--- src/rtl/slow_mem_arbiter.sv ---
// Round-robin arbiter sharing one slow-memory-style backing store among NUM_CH
// cache ports, with a watchdog that aborts transactions the memory never answers.
module slow_mem_arbiter #(
  parameter int unsigned NUM_CH  = 2,
  parameter int unsigned ADDR_W  = 28,
  parameter int unsigned DATA_W  = 128,
  parameter int unsigned TIMEOUT = 256,
  parameter int unsigned ID_W    = (NUM_CH > 1) ? $clog2(NUM_CH) : 1
) (
  input  logic                       clk,
  input  logic                       rst_n,
  input  logic [NUM_CH-1:0]          c_read,
  input  logic [NUM_CH-1:0]          c_write,
  input  logic [NUM_CH*ADDR_W-1:0]   c_addr,
  input  logic [NUM_CH*DATA_W-1:0]   c_wdata,
  output logic [NUM_CH*DATA_W-1:0]   c_rdata,
  output logic [NUM_CH-1:0]          c_ready,
  output logic                       m_read,
  output logic                       m_write,
  output logic [ADDR_W-1:0]          m_addr,
  output logic [DATA_W-1:0]          m_wdata,
  input  logic [DATA_W-1:0]          m_rdata,
  input  logic                       m_ready,
  output logic [ID_W-1:0]            grant_id,
  output logic                       busy,
  output logic                       timeout_err
);

  localparam int unsigned WD_W    = (TIMEOUT > 1) ? $clog2(TIMEOUT) : 1;
  localparam int unsigned WD_LAST = (TIMEOUT > 0) ? TIMEOUT - 1 : 0;

  typedef enum logic [1:0] {IDLE, ISSUE, RESP} state_e;

  state_e                     state_q;
  logic [ID_W-1:0]            rr_q, grant_q;
  logic                       mask_vld_q;
  logic                       m_read_q, m_write_q;
  logic [ADDR_W-1:0]          m_addr_q;
  logic [DATA_W-1:0]          m_wdata_q;
  logic [NUM_CH*DATA_W-1:0]   c_rdata_q;
  logic [NUM_CH-1:0]          c_ready_q;
  logic [WD_W-1:0]            wd_q;
  logic                       timeout_err_q;

  logic [NUM_CH-1:0]          req;
  logic                       found;
  logic [ID_W-1:0]            win, rr_d;
  logic                       win_wr;
  logic [ADDR_W-1:0]          win_addr;
  logic [DATA_W-1:0]          win_wdata;

  // The channel served by the preceding RESP is masked for the first IDLE cycle.
  always_comb begin
    req = '0;
    for (int unsigned j = 0; j < NUM_CH; j++)
      req[j] = (c_read[j] | c_write[j]) & !(mask_vld_q && (grant_q == ID_W'(j)));
  end

  // Pass 0 covers channels at/above the rr pointer, pass 1 the wrapped remainder.
  always_comb begin
    found     = 1'b0;
    win       = '0;
    win_wr    = 1'b0;
    win_addr  = '0;
    win_wdata = '0;
    for (int unsigned p = 0; p < 2; p++) begin
      for (int unsigned j = 0; j < NUM_CH; j++) begin
        if (!found && req[j] && ((p == 0) == (j >= 32'(rr_q)))) begin
          found     = 1'b1;
          win       = ID_W'(j);
          win_wr    = c_write[j];
          win_addr  = c_addr[j*ADDR_W +: ADDR_W];
          win_wdata = c_wdata[j*DATA_W +: DATA_W];
        end
      end
    end
    rr_d = (32'(win) == NUM_CH - 1) ? '0 : win + 1'b1;
  end

  always_ff @(posedge clk) begin
    if (!rst_n) begin
      state_q       <= IDLE;
      rr_q          <= '0;
      grant_q       <= '0;
      mask_vld_q    <= 1'b0;
      m_read_q      <= 1'b0;
      m_write_q     <= 1'b0;
      m_addr_q      <= '0;
      m_wdata_q     <= '0;
      c_rdata_q     <= '0;
      c_ready_q     <= '0;
      wd_q          <= '0;
      timeout_err_q <= 1'b0;
    end else begin
      c_ready_q <= '0;
      case (state_q)
        IDLE: begin
          mask_vld_q <= 1'b0;
          if (found) begin
            grant_q   <= win;
            m_addr_q  <= win_addr;
            m_wdata_q <= win_wdata;
            m_write_q <= win_wr;
            m_read_q  <= !win_wr;
            rr_q      <= rr_d;
            wd_q      <= '0;
            state_q   <= ISSUE;
          end
        end
        ISSUE: begin
          if (m_ready) begin
            for (int unsigned j = 0; j < NUM_CH; j++) begin
              if (grant_q == ID_W'(j)) begin
                c_rdata_q[j*DATA_W +: DATA_W] <= m_rdata;
                c_ready_q[j]                  <= 1'b1;
              end
            end
            m_read_q  <= 1'b0;
            m_write_q <= 1'b0;
            state_q   <= RESP;
          end else if (TIMEOUT != 0 && wd_q == WD_W'(WD_LAST)) begin
            // Abort still completes the client handshake, with zeroed read data.
            for (int unsigned j = 0; j < NUM_CH; j++) begin
              if (grant_q == ID_W'(j)) begin
                c_rdata_q[j*DATA_W +: DATA_W] <= '0;
                c_ready_q[j]                  <= 1'b1;
              end
            end
            m_read_q      <= 1'b0;
            m_write_q     <= 1'b0;
            m_addr_q      <= '0;
            m_wdata_q     <= '0;
            timeout_err_q <= 1'b1;
            state_q       <= RESP;
          end else begin
            wd_q <= wd_q + 1'b1;
          end
        end
        RESP: begin
          mask_vld_q <= 1'b1;
          state_q    <= IDLE;
        end
        default: state_q <= IDLE;
      endcase
    end
  end

  assign c_rdata     = c_rdata_q;
  assign c_ready     = c_ready_q;
  assign m_read      = m_read_q;
  assign m_write     = m_write_q;
  assign m_addr      = m_addr_q;
  assign m_wdata     = m_wdata_q;
  assign grant_id    = grant_q;
  assign busy        = (state_q != IDLE);
  assign timeout_err = timeout_err_q;

endmodule

--- config.mk ---
export PLATFORM = ihp-sg13g2
export DESIGN_NAME = slow_mem_arbiter
export DESIGN_NICKNAME = d
export VERILOG_FILES = /design/src/rtl/slow_mem_arbiter.sv
export SDC_FILE = /design/constraint.sdc
export NUM_CORES = 1
export LEC_CHECK = 0
export BUFFER_PORTS_ARGS = -buffer_cell sg13g2_buf_2
export CORE_ASPECT_RATIO = 0.6
export CORE_UTILIZATION = 52
export CTS_BUF_LIST = sg13g2_buf_8 sg13g2_buf_16
export CTS_CLUSTER_SIZE = 7
export DETAILED_ROUTE_END_ITERATION = 7
export HOLD_SLACK_MARGIN = 0.05
export PLACE_DENSITY = 0.93
export SYNTH_ARGS = -nofsm -noshare
export SYNTH_HDL_FRONTEND = slang
export SYNTH_SLANG_ARGS = --single-unit
--- constraint.sdc ---
create_clock -name clk -period 2.7 [get_ports clk]
set_clock_uncertainty 0.2 [all_clocks]
set_input_delay 0.135 -clock clk [delete_from_list [all_inputs] [get_ports clk]]
set_output_delay 0.135 -clock clk [all_outputs]
set_load 0.03 [all_outputs]
==> results.cfg, run 1 <==
[route]
detail_route.wirelength_um = 167000
detail_route.wl_per_cell_um = 40.6
metal4_length_um = 36300
post_drt_via_cell_ratio = 6.80
drt_drc_violations_left = 0
drtIter0Drc = 4640
route.vias.total = 27900
detail-route-antenna-nets = 0
wire_length_on_metal2_um = 75400
metal3_length_um = 54100
detail_route.first_pass.iterations = 7

[sta]
achievable-frequency_ghz = 0.385
timing.final.crit_share_pct = 96.2
fin_crit_ps = 2600
slew_viol_final = 0
rsz0062_at_grt = false
tightest_slew_ps = 377
finalHoldViolCount = 0
final.setup.worst_slack_ps = 102
setup-tns-final_ps = 0
fanout_violations = 1
setup_violations = 0
fin_worst_hold_slack_ps = 87.5
normalized_max_slew_margin_pct = 85.0

[clocking]
cts.reportedPaths.clkPinSlew_ps = 30
cts.repair.resized = 0
tritoncts = built
cts-root-buf = sg13g2_buf_16
clock-sinks = 430
clock_path_buffers = 3
worst_skew_pair.late_latency_ps = 310
cts_htree_levels = 4
cts_inserted_buffers = 79

[floorplanning]
fp.coreArea_sq_mm = 0.0703
chipHeight_um = 242
area_of_the_die_sq_mm = 0.0920
start_util_pct = 52.8
ios = 866
die_w_um = 380
placementRows = 54
tapcell.inserted = 0

[global_route]
global_route.overflow_total = 0
grt_pass1_vias = 25600
grt_first_pass_wirelength_um = 228000
antenna_found_initial = 0
maximum_number_of_pins_on_one_net_before_global_route_repair = 17
global_route.usage.total_pct = 22.5

[synth]
syn-instance-count = 2163
yosys.area_share.simple_pct = 17.6
yosys.area_share.xor_xnor_pct = 0
synth_area_sq_mm = 0.0371
yosys_synthesis_warning_count = 1
synth.mux.area_fraction_pct = 0.0489
postSynth.topFlopCell = sg13g2_dfrbpq_1
main_combinational_cell_family_by_area_after_synthesis = simple AND/OR/NAND/NOR gates
ys_seq_elements = 430
synth_seq_area_share_pct = 56.7
synth.lib_cells_used.distinct = 28
synth.avg_cell_area_sq_um = 17.2
synth-compound-area-share_pct = 14.7

[finish]
stdcell_count = 4106
fraction_of_layout_cells_with_a_size_suffix_above_1_pct = 23.6
final_nets = 4552
area.growth.synth_to_final_pct = 57.7
antenna-diode-count = 0
layout.filler_cells = 2170

[critical_path]
cp_max_fo = 8
worstSetupPathType = flip-flop to flip-flop
endpoint_kind = flip-flop
crit-reg2reg-capture = m_wdata[101]
reg2reg_depth = 9
critical_path_arrival_ps = 2570
timing.reg2reg.setup_slack_ps = 100
critical_path.reg2reg.startpoint = grant_id
cp_launch_point = grant_id
cp.required_ps = 2680
timing.critical_path.from_type = flip-flop

[power]
sw_frac_of_total_pct = 21.8
leakage_nw = 1370
net_sw_power_mw = 4.07
combinational_share_of_power_pct = 15.1
power.ir.vdd_worst_mv = 8.93
internal_power_mw = 14.6
share_seq_of_total_power_pct = 49.4
power.density_cell_area_mw_per_mm2 = 319
finalPower_mw = 18.7
power.clock.fraction_pct = 35.5

[placement]
post-dp-hpwl_um = 101000
pre_cts_ws_ps = 587
place.gp.congestion = 0.667
port_buffers = 865
place.detailed.instances = 3557

[hold_path]
worst_min_delay_path_category = flip-flop to flip-flop
hold_path_end = m_wdata[80]
worstHoldStart = m_wdata[80]
holdPathStages = 2

[outcome]
failing_checks = fanout limit
outcome = finished, violations left

[run]
max_cap_viol_count = 0
[per-stage QoR]
stage	area (sq um)	utilization (%)
4_1_cts	58500	83.2
2_1_floorplan	40200	-
3_5_place_dp	47300	67.2
6_report	58600	83.3
5_1_grt	58600	83.3
3_3_place_gp	47300	67.2
[sequential cells by signal, indices dropped and copies added (netlist names)]
| signal | count |
|---|---|
| c_rdata | 256 |
| c_ready | 2 |
| grant_id | 1 |
| m_addr | 28 |
| m_read | 1 |
| m_wdata | 128 |
| m_write | 1 |
| mask_vld_q | 1 |
| rr_q | 1 |
| state_q | 2 |
| timeout_err | 1 |
| wd_q | 8 |
[cell usage after synthesis (5+ instances only)]
cell type	count	area share, %
sg13g2_nor3_1	158	3.9
sg13g2_buf_16	21	2.6
sg13g2_inv_1	162	2.4
sg13g2_buf_2	34	0.83
sg13g2_dfrbpq_1	430	57
sg13g2_o21ai_1	424	10
sg13g2_nor2_1	12	0.23
sg13g2_buf_8	34	2.2
sg13g2_and2_1	5	0.12
sg13g2_buf_1	107	2.1
sg13g2_nand3_1	387	9.5
sg13g2_a21oi_1	170	4.2
sg13g2_buf_4	24	0.94
sg13g2_nand2_1	167	3.3
[worst max-delay path: stages (launching register included)]
cell	delay, ps
sg13g2_dfrbpq_1	200
sg13g2_buf_1	180
sg13g2_nand2b_1	130
sg13g2_nand2_1	300
sg13g2_buf_1	220
sg13g2_buf_1	220
sg13g2_nor3_1	360
sg13g2_a21oi_1	120
sg13g2_dlygate4sd3_1	430
sg13g2_o21ai_1	110
[kinds of logic (layout without fill, tap and decap cells)]
family / Yosys count / in the layout
AOI/OAI and AO/OA: 598 / 598
buffers and inverters: 382 / 1896
DFF: 430 / 430
muxes: 1 / 1
other: 1 / 430
and+or+nand+nor: 751 / 751
[final cells by class]
type	count	area [sq um]	area share, %
tie	430	3120	5.33
sequential	430	21100	36.0
clock inverter	1	10.9	0.0186
timing repair buffer	1652	17800	30.4
clock buffer	81	3670	6.27
inverter	162	882	1.51
multi-input combinational	1350	12000	20.5
[worst max-delay path by stage]
| stage | endpoint | slack, ps |
|---|---|---|
| 2_1_floorplan | m_addr[0] | 1230 |
| 3_3_place_gp | c_rdata[155] | 670 |
| 3_5_place_dp | c_rdata[156] | 590 |
| 4_1_cts | m_wdata[47] | 260 |
| 5_1_grt | m_wdata[118] | 90 |
| 6_report | m_wdata[101] | 100 |
[placed cells by master, fill, tap and decap left out, drive strengths merged]
cell         instances
nand4                3
inv                163
or2                  2
and4                 1
dfrbpq             430
nor3               158
a21oi              170
and3                 3
nor2                14
mux2                 1
o21ai              424
tiehi              430
nand3b               2
nand3              387
a22oi                1
buf               1270
a221oi               3
nand2              167
nand2b               3
nor2b                3
dlygate4sd3        463
or4                  1
nor4                 2
and2                 5
[layer usage]
metal,vias up,track usage (%),part of all wire (%)
Metal1,11300,-,-
Metal2,13100,56.7,45
Metal3,3416,26.2,32
Metal4,125,11.3,22
Metal5,-,0.228,0.60
[what timing repair did]
item	in CTS	in global routing
hold buffers	463	0
endpoints found under the hold margin	422	0
setup buffers	0	4
endpoints found under the setup margin	0	20
[power by group through the flow]
| stage | sequential (mW) | clock [mW] | combinational [mW] |
|---|---|---|---|
| final | 9.25 | 6.63 | 2.82 |
| after global routing | 9.25 | 6.81 | 2.92 |
| after CTS | 9.21 | 6.43 | 2.54 |
| after detailed placement | 9.27 | 0 | 1.88 |
| after global placement | 9.26 | 0 | 1.84 |
| after floorplan | 9.52 | 0 | 0.828 |
(Power assumes the default switching activity.)
==> inputs of run 2 (changes only) <==
Settings changed: CORE_UTILIZATION 52 to 40, PLACE_DENSITY 0.93 to 0.7.
==> run 2 against run 1 <==
  * The flow still finishes with violations (fanout limit)
  * Flip-flop and latch count is the same
  * Worst setup slack got worse by 7.0 ps
  * Critical endpoint is now m_wdata[78]
  * Final area is essentially flat
  * Largest power group unchanged
  * Power down 2.0%
==> results.cfg, run 2 (same netlist as run 1, synthesis figures left out) <==
[outcome]
outcome = finished, violations left
failing_checks = fanout limit

[sta]
achievable-frequency_ghz = 0.384
setup-tns-final_ps = 0
fin_crit_ps = 2610
finalHoldViolCount = 0
setup_violations = 0
timing.final.crit_share_pct = 96.5
tightest_slew_ps = 665
fanout_violations = 1
normalized_max_slew_margin_pct = 73.5
fin_worst_hold_slack_ps = 80.8
rsz0062_at_grt = false
slew_viol_final = 0

[critical_path]
cp.required_ps = 2690
critical_path.reg2reg.startpoint = mask_vld_q
reg2reg_depth = 9
endpoint_kind = flip-flop
timing.critical_path.from_type = input pin
cp_max_fo = 8
crit-reg2reg-capture = m_wdata[78]
timing.reg2reg.setup_slack_ps = 160
critical_path_arrival_ps = 2600
worstSetupPathType = input pin to flip-flop

[finish]
final_nets = 4550
largest_register_ffs = 256
layout_commonest_cell = sg13g2_buf_2
layout.filler_cells = 4339
antenna-diode-count = 0
commonest_cells_after_routing_fill_and_taps_aside = 878 x sg13g2_buf_2, 454 x sg13g2_dlygate4sd3_1, 430 x sg13g2_dfrbpq_1, 430 x sg13g2_tiehi, 424 x sg13g2_o21ai_1
fraction_of_layout_cells_with_a_size_suffix_above_1_pct = 23.6
area.growth.synth_to_final_pct = 57.7

[power]
net_sw_power_mw = 3.69
power.density_cell_area_mw_per_mm2 = 313
power.ir.vdd_worst_mv = 5.74
internal_power_mw = 14.6
leakage_nw = 2630
sw_frac_of_total_pct = 20.1
power.clock.fraction_pct = 35.3
combinational_share_of_power_pct = 14.4
share_seq_of_total_power_pct = 50.3

[route]
detail_route.wl_per_cell_um = 31.9
detail-route-antenna-nets = 0
metal3_length_um = 54900
route.vias.total = 23500
metal4_length_um = 10700
post_drt_via_cell_ratio = 5.74
detail_route.wirelength_um = 131000
detail_route.first_pass.iterations = 5
drt_drc_violations_left = 0
wire_length_on_metal2_um = 65300
drtIter0Drc = 1977

[floorplanning]
area_of_the_die_sq_mm = 0.116
tapcell.inserted = 0
ios = 866
fp.coreArea_sq_mm = 0.0920
placementRows = 62
chipHeight_um = 271
start_util_pct = 40.4
die_w_um = 428

[placement]
post-dp-hpwl_um = 101000
port_buffers = 865
place.gp.congestion = 0.632

[clocking]
cts-root-buf = sg13g2_buf_16
clock_path_buffers = 3
postCtsSetupBuffers = 0
clock-sinks = 430
cts_htree_levels = 4
cts.reportedPaths.clkPinSlew_ps = 20
tritoncts = built
worst_skew_pair.late_latency_ps = 320
cts_inserted_buffers = 79

[hold_path]
worst_min_delay_path_category = flip-flop to flip-flop
worstHoldStart = m_addr[24]
holdPathStages = 2
hold_path_end = m_addr[24]

[global_route]
global_route.overflow_total = 0
antenna_found_initial = 0
maximum_number_of_pins_on_one_net_before_global_route_repair = 17
global_route.usage.total_pct = 14.0
grt_first_pass_wirelength_um = 184000
grt_pass1_vias = 23000

[run]
max_cap_viol_count = 0
-- run 2: per-layer routing --
layer   vias up  global-route usage (%)  share of wire [%]
Metal5        -                       0               0.20
Metal2    11000                    33.9                 50
Metal4       29                    1.71                8.1
Metal3     1317                    21.7                 42
Metal1    11200                       -                  -
-- run 2: worst max path at each step --
stage	from	to	cells past startpoint	slack (ps)
5_1_grt	wd_q[2]	c_rdata[127]	8	80
6_report	c_read[0]	m_wdata[78]	11	90
4_1_cts	c_read[0]	m_addr[7]	12	280
2_1_floorplan	grant_id	m_addr[0]	9	1230
3_5_place_dp	wd_q[0]	c_rdata[38]	8	570
3_3_place_gp	wd_q[4]	c_rdata[43]	8	590
-- run 2: layout make-up --
class	count	area [sq um]	area share, %
sequential	430	21100	36.0
timing repair buffer	1650	17800	30.4
multi-input combinational	1350	12000	20.5
clock buffer	81	3670	6.28
tie	430	3120	5.33
inverter	162	882	1.51
clock inverter	1	10.9	0.0186
-- run 2: through the flow --
| stage | area (sq um) | total power [mW] | setup WS [ps] | std cells | util (%) |
|---|---|---|---|---|---|
| 5_1_grt | 58500 | 18.8 | 81.7 | 4104 | 63.6 |
| 6_report | 58500 | 18.3 | 94.5 | 4104 | 63.6 |
| 2_1_floorplan | 40200 | 10.3 | 1230 | 2592 | - |
| 3_3_place_gp | 47400 | 11.2 | 591 | 3568 | 51.6 |
| 4_1_cts | 58500 | 18.2 | 278 | 4104 | 63.6 |
| 3_5_place_dp | 47400 | 11.2 | 570 | 3568 | 51.6 |
-- run 2: worst max-delay path, cell delays in order --
cell	delay, ps
sg13g2_dlygate4sd3_1	380
sg13g2_buf_2	90
sg13g2_or2_1	120
sg13g2_a221oi_1	540
sg13g2_buf_2	280
sg13g2_buf_1	200
sg13g2_buf_1	210
sg13g2_nor3_1	100
sg13g2_a21oi_1	100
sg13g2_dlygate4sd3_1	390
sg13g2_o21ai_1	60
-- run 2: power groups by stage --
| stage | Combinational, mW | Clock [mW] | Sequential, mW |
|---|---|---|---|
| after global placement | 1.90 | 0 | 9.26 |
| after CTS | 2.55 | 6.48 | 9.20 |
| after floorplan | 0.828 | 0 | 9.52 |
| final | 2.64 | 6.47 | 9.21 |
| after global routing | 2.80 | 6.74 | 9.23 |
| after detailed placement | 1.91 | 0 | 9.27 |
-- run 2: what timing repair did --
action,4_1_cts,5_1_grt
hold buffers,454,0
resized for setup,0,0
endpoints found under the hold margin,425,0
==> inputs of run 3 (changes only) <==
Settings changed: BUFFER_PORTS_ARGS -buffer_cell sg13g2_buf_2 to not set, DONT_BUFFER_PORTS set to 1, PLACE_DENSITY 0.7 to 0.59, RECOVER_POWER set to 100.
==> run 3 against run 2 <==
  * Cell count decreased by 15%
  * The flow finishes with violations (hold timing, fanout limit)
  * Combinational power decreased by 32%
  * Worst hold slack got worse by 230 ps
  * Global-route usage decreased by 1.7 points
  * Fmax decreased by 2.2%
  * Non-clock buffer count decreased by 617
  * Clock power about the same
  * Die area unchanged
  * Flip-flop and latch count unchanged
==> results.cfg, run 3 (same netlist as run 1, synthesis figures left out) <==
[floorplanning]
placementRows = 62
ios = 866
chipHeight_um = 271
start_util_pct = 40.4
tapcell.inserted = 0
area_of_the_die_sq_mm = 0.116
fp.coreArea_sq_mm = 0.0920
die_w_um = 428

[finish]
antenna-diode-count = 0
final_core_utilization_pct = 60.4
final_nets = 3933
stdcell_count = 3487
final_area_sq_mm = 0.0556
fraction_of_layout_cells_with_a_size_suffix_above_1_pct = 2.98
layout.filler_cells = 4362
seqCellArea_sq_mm = 0.0211
largest_register_ffs = 256
area.growth.synth_to_final_pct = 49.6
multi_input_comb_area_sq_mm = 0.0120
commonest_cells_after_routing_fill_and_taps_aside = 794 x sg13g2_dlygate4sd3_1, 430 x sg13g2_tiehi, 429 x sg13g2_dfrbpq_1, 424 x sg13g2_o21ai_1, 387 x sg13g2_nand3_1
layout_commonest_cell = sg13g2_dlygate4sd3_1

[critical_path]
timing.reg2reg.setup_slack_ps = 40
cp.required_ps = 2700
cp_launch_point = mask_vld_q
reg2reg_depth = 11
timing.critical_path.from_type = flip-flop
crit-reg2reg-capture = m_wdata[36]
endpoint_kind = flip-flop
cp_max_fo = 8
critPathCapture = m_wdata[36]
critical_path_arrival_ps = 2660
critical_path.reg2reg.startpoint = mask_vld_q
worstSetupPathType = flip-flop to flip-flop

[power]
power.density_cell_area_mw_per_mm2 = 322
leakage_nw = 2820
power.ir.vdd_worst_mv = 5.91

[clocking]
cts-root-buf = sg13g2_buf_16
cts_htree_levels = 4
cts.reportedPaths.clkPinSlew_ps = 20
worst_skew_pair.late_latency_ps = 310
cts_inserted_buffers = 79
tritoncts = built
clock-sinks = 430
clock_path_buffers = 3

[hold_path]
worst_min_delay_path_category = input pin to flip-flop

[route]
route.vias.total = 21500
detail_route.wirelength_um = 122000
metal4_length_um = 8420
wire_length_on_metal2_um = 63900
detail_route.first_pass.iterations = 5
detail_route.wl_per_cell_um = 34.9
detail-route-antenna-nets = 0
drt_drc_violations_left = 0
post_drt_via_cell_ratio = 6.16
drtIter0Drc = 1880
metal3_length_um = 49000

[placement]
place.detailed.instances = 2608
post-dp-hpwl_um = 86400
place.gp.congestion = 0.630
placement.cell_area_sq_mm = 0.0389
port_buffers = 0

[sta]
slew_viol_final = 0
timing.final.crit_share_pct = 98.7
fin_worst_hold_slack_ps = -148
tightest_slew_ps = 746
normalized_max_slew_margin_pct = 70.3
achievable-frequency_ghz = 0.375
setup-tns-final_ps = 0
finalHoldViolCount = 10
fanout_violations = 3
fin_crit_ps = 2660
setup_violations = 0

[global_route]
maximum_number_of_pins_on_one_net_before_global_route_repair = 393
antenna_found_initial = 0
grt_first_pass_wirelength_um = 163000
grt_pass1_vias = 19300
global_route.usage.total_pct = 12.3
global_route.overflow_total = 0

[outcome]
outcome = finished, violations left
failing_checks = hold timing, fanout limit

[run]
max_cap_viol_count = 0
[run 3: cell types whose count changed in the layout (fill, tap and decap cells not counted)]
cell | before | now
sg13g2_buf_8 | 3 | 2
sg13g2_buf_1 | 310 | 220
sg13g2_nor2_2 | 2 | 1
sg13g2_nand2_2 | 0 | 1
sg13g2_dlygate4sd3_1 | 454 | 794
sg13g2_buf_4 | 4 | 1
sg13g2_nand2_1 | 167 | 166
sg13g2_dfrbpq_2 | 0 | 1
sg13g2_buf_2 | 878 | 15
sg13g2_dfrbpq_1 | 430 | 429
sg13g2_nor2_1 | 12 | 13
[run 3: layout make-up]
| class | instances | area share [%] |
|---|---|---|
| Sequential cell | 430 | 37.9 |
| Timing Repair Buffer | 1033 | 26.7 |
| Multi-Input combinational cell | 1350 | 21.6 |
| Clock buffer | 81 | 6.61 |
| Tie cell | 430 | 5.62 |
| Inverter | 162 | 1.59 |
| Clock inverter | 1 | 0.0196 |
[run 3: worst min-delay path by stage]
stage	slack [ps]	depth (start not counted)	end	startpoint
global placement	70	2	c_rdata[170]	m_rdata[42]
global route	60	4	state_q[0]	c_read[1]
finish	-150	2	c_rdata[24]	rst_n
detailed placement	70	2	c_rdata[164]	m_rdata[36]
CTS	-270	2	c_rdata[167]	m_rdata[39]
floorplan	60	2	c_rdata[254]	m_rdata[126]
[run 3: power breakdown]
part	total, mW	switching [mW]	internal [mW]
Combinational	1.80	0.823	0.978
Clock	6.47	2.11	4.36
Sequential	9.62	0.546	9.07
[run 3: per-stage QoR]
step / setup WS (ps) / total power [mW]
after global placement: 650 / 10.6
final: 35.6 / 17.9
after detailed placement: 572 / 10.6
after floorplan: 1230 / 10.3
after CTS: 27.2 / 17.5
after global routing: -69.7 / 18.3
[run 3: critical path, cell delays in order, from the launching register on]
cell and delay, ps:
sg13g2_dfrbpq_1 260, sg13g2_nor2_1 110, sg13g2_a221oi_1 250, sg13g2_buf_8 160, sg13g2_buf_2 140, sg13g2_buf_2 130
sg13g2_buf_1 150, sg13g2_buf_2 150, sg13g2_a21oi_1 100, sg13g2_dlygate4sd3_1 400, sg13g2_o21ai_1 90, sg13g2_dlygate4sd3_1 390
[run 3: timing repair]
action                                  4_1_cts  5_1_grt
endpoints found under the setup margin        0        7
setup buffers                                 0        2
hold buffers                                539      256
gates resized for setup                       0        4
endpoints found under the hold margin       428      166
[run 3: routing by layer]
layer,global-route usage (%),vias up,share of wire (%)
Metal1,-,10000,-
Metal2,31.3,10300,53
Metal3,18.6,1148,40
Metal4,0.808,29,6.9
Metal5,0.0556,-,0.20
